[config.mk]
export PLATFORM = asap7
export DESIGN_NAME = mult_rr_sched
export DESIGN_NICKNAME = d
export VERILOG_FILES = /design/src/rtl/fmac_pkg.sv /design/src/rtl/rr_arbiter.sv /design/src/rtl/mult_rr_sched.sv
export SDC_FILE = /design/constraint.sdc
export NUM_CORES = 1
export LEC_CHECK = 0
export BUFFER_PORTS_ARGS = -buffer_cell BUFx2_ASAP7_75t_R
export CAP_MARGIN = 20
export CORE_AREA = 1.5 1.5 10 10.2
export CORNER = BC
export CTS_CLUSTER_SIZE = 10
export DETAILED_ROUTE_END_ITERATION = 12
export DIE_AREA = 0 0 11.5 11.7
export GPL_ROUTABILITY_DRIVEN = 1
export PLACE_DENSITY = 0.79
export SETUP_SLACK_MARGIN = 20.0
export SLEW_MARGIN = 25
export SYNTH_ARGS = -nofsm -noshare
export SYNTH_HDL_FRONTEND = slang
export SYNTH_SLANG_ARGS = --single-unit
[constraint.sdc]
# times in ps, capacitances in fF
create_clock -name CLK -period 560 [get_ports CLK]
set_input_delay 28 -clock CLK [delete_from_list [all_inputs] [get_ports CLK]]
set_output_delay 28 -clock CLK [all_outputs]
set_load 0.5 [all_outputs]
[src/rtl/fmac_pkg.sv]
// Shared FMAC datapath constants and the multiplier scheduler state type.
package fmac_pkg;

    localparam int unsigned OP_W   = 8;
    localparam int unsigned PROD_W = 16;

    typedef enum logic [1:0] {
        IDLE,
        BUSY,
        STALL
    } sched_state_t;

endpackage

[src/rtl/rr_arbiter.sv]
// Combinational round-robin arbiter: grants the first requester at or after ptr, wrapping at NREQ.
module rr_arbiter #(
    parameter int unsigned NREQ = 4,
    parameter int unsigned ID_W = 3
) (
    input  logic [NREQ-1:0] req,
    input  logic [ID_W-1:0] ptr,
    output logic [NREQ-1:0] gnt,
    output logic [ID_W-1:0] gnt_id
);

    logic found;

    // First pass covers [ptr, NREQ-1]; the second pass picks up the wrap into [0, ptr-1].
    always_comb begin
        gnt    = '0;
        gnt_id = '0;
        found  = 1'b0;
        for (int i = 0; i < NREQ; i++) begin
            if (!found && req[i] && (ID_W'(i) >= ptr)) begin
                found  = 1'b1;
                gnt[i] = 1'b1;
                gnt_id = ID_W'(i);
            end
        end
        for (int i = 0; i < NREQ; i++) begin
            if (!found && req[i]) begin
                found  = 1'b1;
                gnt[i] = 1'b1;
                gnt_id = ID_W'(i);
            end
        end
    end

endmodule

[src/rtl/mult_rr_sched.sv]
// Round-robin scheduler sharing one external 8x8 multiplier among NREQ requesters.
// Define MULT_RR_SCHED_PRIO_EN to give requester 0 fixed top priority over the rotating rest.
module mult_rr_sched
    import fmac_pkg::*;
#(
    parameter int unsigned NREQ = 4,
    parameter int unsigned ID_W = 3
) (
    input  logic                 CLK,
    input  logic                 RESET,
    input  logic [NREQ-1:0]      req_valid,
    input  logic [NREQ*OP_W-1:0] req_x,
    input  logic [NREQ*OP_W-1:0] req_y,
    output logic [NREQ-1:0]      req_ready,
    output logic [OP_W-1:0]      mult_x,
    output logic [OP_W-1:0]      mult_y,
    input  logic [PROD_W-1:0]    mult_p,
    output logic                 rsp_valid,
    output logic [ID_W-1:0]      rsp_id,
    output logic [PROD_W-1:0]    rsp_data,
    input  logic                 rsp_ready
);

`ifdef MULT_RR_SCHED_PRIO_EN
    localparam logic [ID_W-1:0] PtrRst = ID_W'(1);
`else
    localparam logic [ID_W-1:0] PtrRst = '0;
`endif
    localparam logic [ID_W-1:0] LastId = ID_W'(NREQ - 1);

    sched_state_t       state_q, state_d;
    logic [ID_W-1:0]    rr_ptr_q, rr_ptr_d;
    logic               v1_q, v1_d;
    logic [ID_W-1:0]    id1_q, id1_d;
    logic [OP_W-1:0]    mult_x_q, mult_x_d;
    logic [OP_W-1:0]    mult_y_q, mult_y_d;
    logic               rsp_valid_q, rsp_valid_d;
    logic [ID_W-1:0]    rsp_id_q, rsp_id_d;
    logic [PROD_W-1:0]  rsp_data_q, rsp_data_d;

    logic               adv1, adv2, gnt_any;
    logic [NREQ-1:0]    arb_req, arb_gnt, gnt;
    logic [ID_W-1:0]    arb_gnt_id, gnt_id;
    logic [OP_W-1:0]    sel_x, sel_y;

    assign adv2 = ~rsp_valid_q | rsp_ready;
    assign adv1 = ~v1_q | adv2;

`ifdef MULT_RR_SCHED_PRIO_EN
    assign arb_req = {req_valid[NREQ-1:1], 1'b0};
`else
    assign arb_req = req_valid;
`endif

    rr_arbiter #(
        .NREQ (NREQ),
        .ID_W (ID_W)
    ) u_arb (
        .req    (arb_req),
        .ptr    (rr_ptr_q),
        .gnt    (arb_gnt),
        .gnt_id (arb_gnt_id)
    );

    always_comb begin
        gnt    = arb_gnt;
        gnt_id = arb_gnt_id;
`ifdef MULT_RR_SCHED_PRIO_EN
        if (req_valid[0]) begin
            gnt    = NREQ'(1);
            gnt_id = '0;
        end
`endif
        // No grant while held in reset, so nothing is accepted that would be discarded.
        if (!adv1 || !RESET) begin
            gnt = '0;
        end
    end

    assign gnt_any   = |gnt;
    assign req_ready = gnt;

    always_comb begin
        sel_x = '0;
        sel_y = '0;
        for (int i = 0; i < NREQ; i++) begin
            if (gnt[i]) begin
                sel_x = sel_x | req_x[i*OP_W +: OP_W];
                sel_y = sel_y | req_y[i*OP_W +: OP_W];
            end
        end
    end

    always_comb begin
        state_d     = state_q;
        rr_ptr_d    = rr_ptr_q;
        v1_d        = v1_q;
        id1_d       = id1_q;
        mult_x_d    = mult_x_q;
        mult_y_d    = mult_y_q;
        rsp_valid_d = rsp_valid_q;
        rsp_id_d    = rsp_id_q;
        rsp_data_d  = rsp_data_q;

        if (adv2) begin
            rsp_valid_d = v1_q;
            rsp_id_d    = id1_q;
            rsp_data_d  = mult_p;
        end

        if (adv1) begin
            v1_d = gnt_any;
            if (gnt_any) begin
                id1_d    = gnt_id;
                mult_x_d = sel_x;
                mult_y_d = sel_y;
`ifdef MULT_RR_SCHED_PRIO_EN
                if (gnt_id != '0) begin
                    rr_ptr_d = (gnt_id == LastId) ? ID_W'(1) : gnt_id + 1'b1;
                end
`else
                rr_ptr_d = (gnt_id == LastId) ? '0 : gnt_id + 1'b1;
`endif
            end
        end

        case (state_q)
            IDLE: begin
                if (gnt_any) state_d = BUSY;
            end
            BUSY: begin
                if (rsp_valid_q && !rsp_ready && v1_q) state_d = STALL;
                else if (!v1_d && !rsp_valid_d)        state_d = IDLE;
            end
            STALL: begin
                if (rsp_ready) state_d = BUSY;
            end
            default: state_d = IDLE;
        endcase
    end

    always_ff @(posedge CLK) begin
        if (!RESET) begin
            state_q     <= IDLE;
            rr_ptr_q    <= PtrRst;
            v1_q        <= 1'b0;
            id1_q       <= '0;
            mult_x_q    <= '0;
            mult_y_q    <= '0;
            rsp_valid_q <= 1'b0;
            rsp_id_q    <= '0;
            rsp_data_q  <= '0;
        end else begin
            state_q     <= state_d;
            rr_ptr_q    <= rr_ptr_d;
            v1_q        <= v1_d;
            id1_q       <= id1_d;
            mult_x_q    <= mult_x_d;
            mult_y_q    <= mult_y_d;
            rsp_valid_q <= rsp_valid_d;
            rsp_id_q    <= rsp_id_d;
            rsp_data_q  <= rsp_data_d;
        end
    end

    assign mult_x    = mult_x_q;
    assign mult_y    = mult_y_q;
    assign rsp_valid = rsp_valid_q;
    assign rsp_id    = rsp_id_q;
    assign rsp_data  = rsp_data_q;

endmodule

==> reports/qor.csv, run 1 <==
stage,metric,value,unit
global_route,use_m3,0.144,
global_route,grt_busiest_layer,M2,
timing,period_needed,280,ps
final_layout,multiInputGateArea,16.2,um2
timing,final_hold_vios,0,
placement,io_buffers,125,
routing,dr_total_vias,2892,
synth,synth_most_common_cell,INVx1_ASAP7_75t_R,
floorplanning,coreArea,71.0,um2
power_and_ir_drop,pwr-share-seq,0.457,
final_layout,nNetsFinal,444,
synth,synth_compound_area_frac,0.376,
power_and_ir_drop,net_switching_power,0.0803,mW
global_route,track_usage,0.0768,
synth,yosys.area_share.simple,0.136,
floorplanning,floorplan.io_pins,127,
final_layout,layout.area.seq,11.7,um2
floorplanning,die-width,11.5,um
clock_network,post_cts.repair.setup_buffers,0,
power_and_ir_drop,p_comb_frac,0.313,
final_layout,drive_above_1_share,0.567,
timing,maxClockFrequency,3.58,GHz
synth,postSynth.topFlopCell,DFFHQNx1_ASAP7_75t_R,
timing,final-setup-viol-count,0,
final_layout,area.growth.synth_to_final,30.8,%
critical_path,timing.rr.start,rsp_valid,
synth,ys_ff_latch,40,
routing,drt_iter0_drc,117,
synth,synthDominantAreaCellType,DFFHQNx1_ASAP7_75t_R,
clock_network,clock_input_transition_at_the_sequential_cells_of_the_worst_setup_and_hold_paths,26,ps
synth,synthesis.area_per_instance,0.127,um2
min_path,hold_path.class,primary input to flip-flop,
global_route,globalRoutem2Util,0.160,
synth,synth_comb_area_leader,compound AO/OA/AOI/OAI gates,
global_route,globalRouteOverflowTotal,0,
clock_network,clock_sinks,40,
routing,post_drt_wl_per_cell,2.11,um
critical_path,worst_path_fanout_max,39,
timing,grt_setup_unrepaired,no,
synth,synth.yosys.warnings,1,
synth,post_synth_fa_ha_maj_area_fraction,0,
synth,postSynth.asyncResetShare,0,
final_layout,antennaDiodeCount,0,
placement,gp_congestion,0.517,
critical_path,startpoint_type,flip-flop,
global_route,maximum_number_of_pins_on_one_net_before_global_route_repair,40,
timing,timing.slew.headroom,0.677,
power_and_ir_drop,total_power,0.277,mW
run_status,status,completed,
clock_network,htreeDepth,2,
synth,yosysTopAreaCellShare,0.369,
critical_path,rr_endpoint,mult_x[4],
timing,worst-slew-pin-transition,103,ps
clock_network,worstSkewPairLatency,39,ps
min_path,min-delay-start,req_x[16],
power_and_ir_drop,netSwitchingFraction,0.290,
placement,dp_cells,412,
synth,post_synth_main_area_contributors,"DFFHQNx1_ASAP7_75t_R, AO32x1_ASAP7_75t_R, OA211x2_ASAP7_75t_R",
timing,final.period_utilization,0.499,
critical_path,crit_path_end_kind,output pin,
power_and_ir_drop,static-leakage-power,23.7,nW
routing,m3_length,377,um
floorplanning,die_h,11.7,um
floorplanning,num_rows,31,
flow_run,drv_cap,0,
synth,netlist_top_cells_count,"INVx1_ASAP7_75t_R, DFFHQNx1_ASAP7_75t_R, AO32x1_ASAP7_75t_R",
global_route,m4_usage,0.0383,
critical_path,critPathCapture,req_ready[0],
synth,netlist_instances,249,
synth,synth.net_count,336,
synth,synth_area,31.6,um2
routing,m2_length,322,um
final_layout,fill_cells,408,
critical_path,setup.worst_path.class,flip-flop to output pin,
synth,synth_xor_xnor_area_share,0,
critical_path,ff2ff_setup_slack,306,ps
floorplanning,die_area,135,um2
global_route,grt_first_pass_wirelength,1350,um
power_and_ir_drop,max-vdd-ir-drop,1.61,mV
routing,m4WireLength,112,um
critical_path,cp_data_arrival_time,252,ps
routing,detailedRoute.firstPassIterationCount,3,
clock_network,cts_hold_repair.buffers,0,
routing,drt.antenna.violating_nets,0,
power_and_ir_drop,power.density_cell_area,6700,nW/um2
routing,number_of_remaining_drc_errors,0,
critical_path,cp_data_required_time,532,ps
clock_network,cts_tree,built,
placement,hpwlAfterDp,679,um
synth,synth.yosys.seq_area_share,0.369,
critical_path,crit_start,rsp_valid,
critical_path,worst-r2r-cell-count,5,
routing,post_drt_via_cell_ratio,6.89,
clock_network,cts-buffers-inserted,5,
timing,clock-skew-final,2.96,ps
timing,setup_total_negative_slack,0,ps
clock_network,clock_tree.buffer_depth,2,
global_route,number_of_global_route_vias_before_repair,2777,
routing,wire_length_after_detailed_routing,886,um
power_and_ir_drop,power.share.clock,0.230,
power_and_ir_drop,cellInternalPower,0.197,mW
clock_network,cts_root_buf,BUFx2_ASAP7_75t_R,
synth,synth_cell_type_count,25,
floorplanning,floorplan.initialDensity,0.445,
clock_network,post_cts.resized_instances,0,
timing,final-max-slew-violation-count,0,
final_layout,layoutNonFillerInstCount,420,
metal layers:
layer  up-vias  part of all wire
M5           0             0.082
M2        1481              0.36
M6           0                 0
M7           -                 0
M1        1113                 -
M3         227              0.43
M4          71              0.13
registers in the layout, summed over array words and instances, names as in the netlist:
register and cells:
id1_q 2, v1_q 1, mult_x 8, mult_y 8, rsp_valid 1, rsp_id 2, rsp_data 16, rr_ptr_q 2
per-stage QoR:
stage	setup WS, ps	hold WS [ps]	util	area, um2
4_1_cts	282	11.8	0.583	41.3
3_3_place_gp	308	47.4	0.572	40.6
6_report	280	12.6	0.583	41.3
2_1_floorplan	372	43.4	-	31.6
3_5_place_dp	307	47.6	0.572	40.6
5_1_grt	269	10.7	0.583	41.3
critical path, cell delays in order (launching register included):
cell                  delay [ps]
DFFHQNx1_ASAP7_75t_R          47
OR2x6_ASAP7_75t_R             30
OA21x2_ASAP7_75t_R            50
OA211x2_ASAP7_75t_R           61
BUFx2_ASAP7_75t_R             19
cells in the final DEF (no fill, tap or decap):
cell,netlist,final
NAND2x1_ASAP7_75t_R,4,4
INVx1_ASAP7_75t_R,41,41
OAI21x1_ASAP7_75t_R,3,3
OR2x6_ASAP7_75t_R,1,1
TIELOx1_ASAP7_75t_R,1,1
AND4x1_ASAP7_75t_R,6,6
BUFx12_ASAP7_75t_R,0,1
DFFHQNx1_ASAP7_75t_R,40,40
OR3x1_ASAP7_75t_R,1,1
AOI21x1_ASAP7_75t_R,3,3
AND3x1_ASAP7_75t_R,8,8
AO22x2_ASAP7_75t_R,1,1
BUFx2_ASAP7_75t_R,16,131
OA31x2_ASAP7_75t_R,9,9
OR4x1_ASAP7_75t_R,1,1
OA21x2_ASAP7_75t_R,14,14
AND2x2_ASAP7_75t_R,5,5
NOR2x1_ASAP7_75t_R,4,4
OA22x2_ASAP7_75t_R,1,1
AO32x1_ASAP7_75t_R,26,26
AO221x1_ASAP7_75t_R,7,7
INVx3_ASAP7_75t_R,0,1
AO21x1_ASAP7_75t_R,10,10
OA211x2_ASAP7_75t_R,22,22
OR2x2_ASAP7_75t_R,17,17
power by group through the flow:
stage | Sequential [mW] | Clock, mW | Combinational [mW]
2_1_floorplan | 0.129 | 0 | 0.0613
3_3_place_gp | 0.131 | 0 | 0.0858
3_5_place_dp | 0.131 | 0 | 0.0867
4_1_cts | 0.127 | 0.0640 | 0.0871
5_1_grt | 0.127 | 0.0671 | 0.0910
6_report | 0.127 | 0.0636 | 0.0868
cells by family after synthesis:
group	Yosys count
and+or+nand+nor	47
AOI/OAI and AO/OA	96
buffers and inverters	65
DFF	40
other	1
worst min-delay path by stage:
stage	endpoint	slack [ps]	cells after the start
2_1_floorplan	mult_y[3]	43	2
3_3_place_gp	mult_x[6]	47	2
4_1_cts	mult_y[2]	12	3
6_report	mult_x[0]	13	3
5_1_grt	mult_y[2]	11	3
3_5_place_dp	mult_x[6]	48	2
cell type report:
type,count,share of cell area
clock buffers,7,0.0162
clock inverters,1,0.00176
inverters,41,0.0434
multi-input cells,143,0.391
flip-flops and latches,40,0.282
well taps,62,0.0437
tie cells,1,0.00106
repair buffers,125,0.220
Power figures use the tool's default switching activity.
==> inputs of run 2 (changes only) <==
--- a/config.mk
+++ b/config.mk
@@ -5,15 +5,16 @@
 export SDC_FILE = /design/constraint.sdc
 export NUM_CORES = 1
 export LEC_CHECK = 0
+export ABC_AREA = 1
 export BUFFER_PORTS_ARGS = -buffer_cell BUFx2_ASAP7_75t_R
 export CAP_MARGIN = 20
-export CORE_AREA = 1.5 1.5 10 10.2
+export CORE_AREA = 1.5 1.5 11 11.2
 export CORNER = BC
 export CTS_CLUSTER_SIZE = 10
 export DETAILED_ROUTE_END_ITERATION = 12
-export DIE_AREA = 0 0 11.5 11.7
+export DIE_AREA = 0 0 12.5 12.7
 export GPL_ROUTABILITY_DRIVEN = 1
-export PLACE_DENSITY = 0.79
+export PLACE_DENSITY = 0.75
 export SETUP_SLACK_MARGIN = 20.0
 export SLEW_MARGIN = 25
 export SYNTH_ARGS = -nofsm -noshare
==> constraint.sdc (replaced) <==
# times in ps, capacitances in fF
create_clock -name CLK -period 290 [get_ports CLK]
set_input_delay 14.5 -clock CLK [delete_from_list [all_inputs] [get_ports CLK]]
set_output_delay 14.5 -clock CLK [all_outputs]
set_load 0.5 [all_outputs]
==> reports/qor.csv, run 2 <==
stage,metric,value,unit,change
synth,synth.yosys.warnings,1,,unchanged
critical_path,worst_path_fanout_max,17,,-56%
timing,timing.slew.headroom,0.706,,+0.0286
flow_run,drv_cap,0,,unchanged
clock_network,cts_tree,built,,
clock_network,cts_root_buf,BUFx2_ASAP7_75t_R,,
placement,place_area,49.7,um2,+22%
global_route,number_of_global_route_vias_before_repair,3369,,+21%
min_path,min-delay-start,req_x[16],,
routing,detailedRoute.firstPassIterationCount,3,,unchanged
min_path,hold_path.class,primary input to flip-flop,,
synth,ys_ff_latch,40,,unchanged
final_layout,nNetsFinal,607,,+37%
floorplanning,num_rows,35,,+13%
critical_path,cp_data_required_time,276,ps,-257 ps
timing,final_hold_vios,0,,unchanged
synth,postSynth.asyncResetShare,0,,unchanged
timing,final-max-slew-violation-count,0,,unchanged
synth,synth_area,39.4,um2,+25%
floorplanning,floorplan.initialDensity,0.441,,-0.00413
final_layout,final_design_area_no_fill,55.0,um2,+33%
power_and_ir_drop,static-leakage-power,32.7,nW,+38%
synth,synth.yosys.seq_area_share,0.296,,-0.0730
critical_path,crit_start,rr_ptr_q[1],,
timing,worst-slew-pin-transition,94.1,ps,-9.15 ps
global_route,globalRouteOverflowTotal,0,,unchanged
timing,maxClockFrequency,3.91,GHz,
floorplanning,die_area,159,um2,+18%
clock_network,clock_sinks,40,,unchanged
floorplanning,die-width,12.5,um,+8.7%
power_and_ir_drop,p_comb_frac,0.402,,+0.089
global_route,grt_first_pass_wirelength,1540,um,+14%
routing,drt_iter0_drc,47,,-60%
power_and_ir_drop,power.density_cell_area,10800,nW/um2,+61%
power_and_ir_drop,max-vdd-ir-drop,2.97,mV,+85%
clock_network,cts-buffers-inserted,5,,unchanged
critical_path,cp_data_arrival_time,241,ps,-10 ps
global_route,track_usage,0.0733,,-0.00353
placement,hpwlAfterDp,741,um,+9.1%
placement,io_buffers,125,,unchanged
power_and_ir_drop,total_power,0.593,mW,+110%
placement,gp_congestion,0.526,,+1.8%
timing,final-setup-viol-count,0,,unchanged
final_layout,layout.cells.most_common,BUFx2_ASAP7_75t_R,,
power_and_ir_drop,net_switching_power,0.208,mW,+160%
routing,post_drt_wl_per_cell,1.59,um,-25%
timing,final.period_utilization,0.881,,
synth,netlist_instances,336,,+35%
final_layout,antennaDiodeCount,0,,unchanged
floorplanning,coreArea,89.3,um2,+26%
timing,setup_ws,34.4,ps,-246 ps
routing,drt.antenna.violating_nets,0,,unchanged
global_route,maximum_number_of_pins_on_one_net_before_global_route_repair,34,,-15%
routing,dr_total_vias,3291,,+14%
clock_network,clock_input_transition_at_the_sequential_cells_of_the_worst_setup_and_hold_paths,29,ps,+2 ps
synth,netlist_top_cells_count,"INVx1_ASAP7_75t_R, DFFHQNx1_ASAP7_75t_R, AOI21x1_ASAP7_75t_R, OA21x2_ASAP7_75t_R, NAND3x1_ASAP7_75t_R",,
routing,route.top_layer_used,M5,,
synth,post_synth_main_area_contributors,"DFFHQNx1_ASAP7_75t_R, NAND3x1_ASAP7_75t_R, AOI21x1_ASAP7_75t_R",,
routing,m2_length,346,um,+7.5%
synth,synthDominantAreaCellType,DFFHQNx1_ASAP7_75t_R,,
power_and_ir_drop,cellInternalPower,0.385,mW,+96%
critical_path,setup.worst_path.class,flip-flop to output pin,,
power_and_ir_drop,netSwitchingFraction,0.351,,+0.0616
final_layout,postLayoutCoreUtil,0.616,,+0.0330
timing,clock-skew-final,3.46,ps,+0.495 ps
floorplanning,die_h,12.7,um,+8.5%
final_layout,largest_reg_flops,16,,unchanged
clock_network,clock_tree.buffer_depth,2,,unchanged
critical_path,ff2ff_setup_slack,54,ps,-252 ps
timing,period_needed,256,ps,
synth,synth_cell_type_count,23,,-8.0%
critical_path,crit_path_end_kind,output pin,,
clock_network,worstSkewPairLatency,40,ps,about the same
synth,synth_most_common_cell,INVx1_ASAP7_75t_R,,
synth,synth.net_count,423,,+26%
critical_path,timing.rr.start,rr_ptr_q[0],,
timing,grt_setup_unrepaired,no,,
clock_network,htreeDepth,2,,unchanged
final_layout,area.growth.synth_to_final,39.5,%,
routing,m4WireLength,151,um,+35%
power_and_ir_drop,power.share.clock,0.187,,-0.043
placement,place_worst_setup_slack,59.1,ps,-248 ps
synth,synthesis.area_per_instance,0.117,um2,-7.6%
critical_path,startpoint_type,flip-flop,,
run_status,status,completed,,
synth,postSynth.topFlopCell,DFFHQNx1_ASAP7_75t_R,,
routing,number_of_remaining_drc_errors,0,,unchanged
floorplanning,floorplan.io_pins,127,,unchanged
timing,setup_total_negative_slack,0,ps,unchanged
routing,wire_length_after_detailed_routing,937,um,+5.8%
routing,m3_length,399,um,+5.8%
final_layout,mostFrequentLayoutCells,"BUFx2_ASAP7_75t_R, INVx1_ASAP7_75t_R, DFFHQNx1_ASAP7_75t_R",,
routing,post_drt_via_cell_ratio,5.57,,-19%
power_and_ir_drop,pwr-share-seq,0.411,,-0.046
final_layout,drive_above_1_share,0.488,,-0.0795
synth,yosysTopAreaCellShare,0.296,,-0.0730
run 2: cell count changes in the layout (fill, tap and decap cells not counted), moves of 16 or more:
cell                 previous run  this run
AO32x1_ASAP7_75t_R             26         0
AOI21x1_ASAP7_75t_R             3        38
BUFx2_ASAP7_75t_R             131       194
INVx1_ASAP7_75t_R              41        68
NAND3x1_ASAP7_75t_R             0        37
NOR2x1_ASAP7_75t_R              4        36
OA211x2_ASAP7_75t_R            22         1
OA21x2_ASAP7_75t_R             14        38
OR2x2_ASAP7_75t_R              17         1
run 2: cell type report:
class | instances | area [um2]
repair buffers | 198 | 14.6
inverters | 69 | 3.03
clock inverters | 2 | 0.175
flip-flops and latches | 40 | 11.7
well taps | 70 | 2.04
fillers | 490 | 34.3
tie cells | 1 | 0.0437
clock buffers | 6 | 0.481
multi-input cells | 205 | 23.0
run 2: cell families (layout without fill, tap and decap cells):
group,after synthesis,after routing,synth area share
buffers and inverters,90,275,0.120
and+or+nand+nor,117,117,0.337
other,1,1,0.00111
AOI/OAI and AO/OA,88,88,0.246
DFF,40,40,0.296
run 2: per-stage QoR:
stage,cells,hold WS (ps)
after floorplan,336,20.1
after global placement,519,31.6
after detailed placement,519,31.7
after CTS,587,0.178
after global routing,591,1.96
final,591,2.38
run 2: worst paths after layout:
path / endpoint / depth (start not counted)
max: req_ready[1] / 6
min: mult_x[0] / 5
min reg2reg: rsp_valid / 1
max reg2reg: mult_y[5] / 10
run 2: power by group through the flow:
stage / sequential, mW / combinational (mW) / clock (mW)
after detailed placement: 0.252 / 0.215 / 0
after global routing: 0.245 / 0.252 / 0.119
after global placement: 0.252 / 0.213 / 0
final: 0.244 / 0.238 / 0.111
after CTS: 0.244 / 0.239 / 0.113
after floorplan: 0.251 / 0.156 / 0
run 2: timing repair:
action	4_1_cts	5_1_grt
setup buffers	0	0
hold buffers	60	4
endpoints found under the hold margin	32	4
gates resized for setup	0	0
run 2: per-layer routing:
layer / track usage / vias to the layer above
M2: 0.151 / 1629
M1: - / 1427
M3: 0.139 / 191
M6: 0 / 0
M7: 0 / -
M4: 0.0511 / 44
M5: 0.0199 / 0
run 2: worst max-delay path, stage by stage, from the launching register on:
cell and delay, ps:
DFFHQNx1_ASAP7_75t_R 48, INVx1_ASAP7_75t_R 22, OAI21x1_ASAP7_75t_R 24, NOR3x1_ASAP7_75t_R 19, OAI21x1_ASAP7_75t_R 21, NOR2x2_ASAP7_75t_R 35
BUFx2_ASAP7_75t_R 26
==> inputs of run 3 (changes only) <==
--- a/config.mk
+++ b/config.mk
@@ -14,7 +14,7 @@
 export DETAILED_ROUTE_END_ITERATION = 12
 export DIE_AREA = 0 0 12.5 12.7
 export GPL_ROUTABILITY_DRIVEN = 1
-export PLACE_DENSITY = 0.75
+export PLACE_DENSITY = 0.78
 export SETUP_SLACK_MARGIN = 20.0
 export SLEW_MARGIN = 25
 export SYNTH_ARGS = -nofsm -noshare
==> constraint.sdc (replaced) <==
# times in ps, capacitances in fF
create_clock -name CLK -period 226 [get_ports CLK]
set_input_delay 11.3 -clock CLK [delete_from_list [all_inputs] [get_ports CLK]]
set_output_delay 11.3 -clock CLK [all_outputs]
set_load 0.5 [all_outputs]
==> reports/qor.csv, run 3 (synthesized netlist as in run 2, its figures left out) <==
stage,metric,value,unit,change
clock_network,worstSkewPairLatency,41,ps,about the same
critical_path,worst_path_cell_chain,"OAI21x1, OAI21x1, BUFx3, NOR2x2, NAND3x1, OAI21x1, BUFx6f, NAND3x1, NAND2x1, NOR2x1, AOI21x1",,
timing,timing.slew.headroom,0.708,,+0.00208
global_route,globalRouteOverflowTotal,0,,unchanged
flow_run,drv_cap,0,,unchanged
global_route,maximum_number_of_pins_on_one_net_before_global_route_repair,27,,-21%
timing,setup_total_negative_slack,0,ps,unchanged
final_layout,fill_cells,425,,-13%
critical_path,cp_slowest_cell,DFFHQNx1_ASAP7_75t_R,,
routing,drt_iter0_drc,52,,+11%
clock_network,clock_sinks,40,,unchanged
final_layout,multiInputGateArea,23.2,um2,+0.76%
floorplanning,floorplan.io_pins,127,,unchanged
final_layout,layout.cells.most_common,BUFx2_ASAP7_75t_R,,
final_layout,nNetsFinal,646,,+6.4%
final_layout,postLayoutCoreUtil,0.664,,+0.0482
min_path,hold_path.class,primary input to flip-flop,,
placement,place_area,50.3,um2,+1.3%
routing,detailedRoute.firstPassIterationCount,6,,+3
clock_network,cts_tree,built,,
placement,hpwlAfterDp,772,um,+4.1%
clock_network,cts_root_buf,BUFx2_ASAP7_75t_R,,
floorplanning,die_h,12.7,um,unchanged
clock_network,clock_input_transition_at_the_sequential_cells_of_the_worst_setup_and_hold_paths,32,ps,+4 ps
final_layout,area.growth.synth_to_final,50.4,%,
clock_network,clock_tree.buffer_depth,2,,unchanged
routing,post_drt_via_cell_ratio,5.67,,+1.9%
power_and_ir_drop,power.density_cell_area,14500,nW/um2,+34%
final_layout,layout.area.seq,11.7,um2,unchanged
global_route,number_of_global_route_vias_before_repair,3587,,+6.5%
critical_path,crit_path_end_kind,flip-flop,,
floorplanning,floorplan.initialDensity,0.441,,unchanged
routing,wire_length_after_detailed_routing,1090,um,+17%
critical_path,cp_data_required_time,255,ps,-20 ps
timing,final-max-slew-violation-count,0,,unchanged
power_and_ir_drop,static-leakage-power,36.6,nW,+12%
placement,gp_congestion,0.531,,+0.91%
routing,dr_total_vias,3574,,+8.6%
routing,number_of_remaining_drc_errors,0,,unchanged
floorplanning,die-width,12.5,um,unchanged
placement,place_worst_setup_slack,9.18,ps,-49.9 ps
critical_path,cp_data_arrival_time,247,ps,+6 ps
critical_path,critical_path.max_stage_delay,50,ps,+2 ps
global_route,grt_first_pass_wirelength,1700,um,+11%
timing,final-setup-viol-count,0,,unchanged
power_and_ir_drop,total_power,0.858,mW,+45%
timing,final_hold_vios,0,,unchanged
power_and_ir_drop,max-vdd-ir-drop,4.59,mV,+55%
placement,io_buffers,125,,unchanged
critical_path,startpoint_type,flip-flop,,
timing,final.period_utilization,0.965,,
final_layout,final_design_area_no_fill,59.3,um2,+7.8%
timing,setup_ws,7.99,ps,-26.4 ps
final_layout,antennaDiodeCount,0,,unchanged
critical_path,worst_path_fanout_max,7,,-10
final_layout,largest_reg_flops,16,,unchanged
clock_network,cts-buffers-inserted,5,,unchanged
global_route,track_usage,0.0814,,+0.00815
timing,grt_setup_unrepaired,yes,,
clock_network,htreeDepth,2,,unchanged
final_layout,mostFrequentLayoutCells,"BUFx2_ASAP7_75t_R, INVx1_ASAP7_75t_R, DFFHQNx1_ASAP7_75t_R",,
routing,post_drt_wl_per_cell,1.74,um,+9.5%
timing,clock-skew-final,3.02,ps,-0.436 ps
floorplanning,coreArea,89.3,um2,unchanged
routing,drt.antenna.violating_nets,0,,unchanged
critical_path,most_numerous_cell_on_the_critical_path,OAI21x1_ASAP7_75t_R,,
timing,worst-slew-pin-transition,93.4,ps,-0.665 ps
timing,maxClockFrequency,4.59,GHz,
timing,period_needed,218,ps,
run_status,status,completed,,
floorplanning,num_rows,35,,unchanged
critical_path,setup.worst_path.class,flip-flop to flip-flop,,
final_layout,drive_above_1_share,0.529,,+0.0410
floorplanning,die_area,159,um2,unchanged
critical_path,path_buf_inv,2,,unchanged
critical_path,critPathTopFamily,compound AO/OA/AOI/OAI gates,,
## run 3: cell type report
class                      instances  area share
clock buffer                       6      0.0135
sequential                        40       0.197
inverter                          69      0.0514
tie                                1    0.000738
multi-input combinational        205       0.391
timing repair buffer             237       0.309
clock inverter                     2     0.00320
tap                               70      0.0344
## run 3: worst register-to-register path, stage delays in order, from the launching register on
cell and delay (ps):
DFFHQNx1_ASAP7_75t_R 50, OAI21x1_ASAP7_75t_R 19, OAI21x1_ASAP7_75t_R 18, BUFx3_ASAP7_75t_R 20, NOR2x2_ASAP7_75t_R 7, NAND3x1_ASAP7_75t_R 8, OAI21x1_ASAP7_75t_R 21, BUFx6f_ASAP7_75t_R 22
NAND3x1_ASAP7_75t_R 11, NAND2x1_ASAP7_75t_R 12, NOR2x1_ASAP7_75t_R 9, AOI21x1_ASAP7_75t_R 9
## run 3: final timing paths
check               from        end  slack (ps)  cells past startpoint
max          rr_ptr_q[1]  mult_x[0]           8                     11
min            req_x[28]  mult_x[4]           4                      5
max reg2reg  rr_ptr_q[1]  mult_x[0]           8                     11
min reg2reg         v1_q  rsp_valid          41                      1
## run 3: routing by layer
metal  GRT usage  vias to the layer above  wire, um
M1             -                     1505         -
M7             0                        -         0
M5        0.0222                        0        49
M4        0.0409                       49       132
M6             0                        0         0
M3         0.165                      199       512
M2         0.169                     1821       399
## run 3: power by group
| part | internal, mW | total [mW] | switching (mW) | leakage, nW |
|---|---|---|---|---|
| Clock | 0.0964 | 0.201 | 0.105 | 0.821 |
| Sequential | 0.303 | 0.313 | 0.0103 | 6.45 |
| Combinational | 0.169 | 0.343 | 0.174 | 29.3 |
## run 3: per-stage QoR
step,hold slack [ps],std cells
after floorplan,16.9,336
after global placement,28.4,523
after detailed placement,28.4,523
after CTS,3.58,627
after global routing,2.17,630
final,4.05,630
## run 3: timing repair
action	CTS	global route
endpoints found under the setup margin	23	25
pin swaps	5	11
setup buffers	15	2
resized for setup	4	5
hold buffers	80	0
gates cloned	1	1
endpoints found under the hold margin	32	0
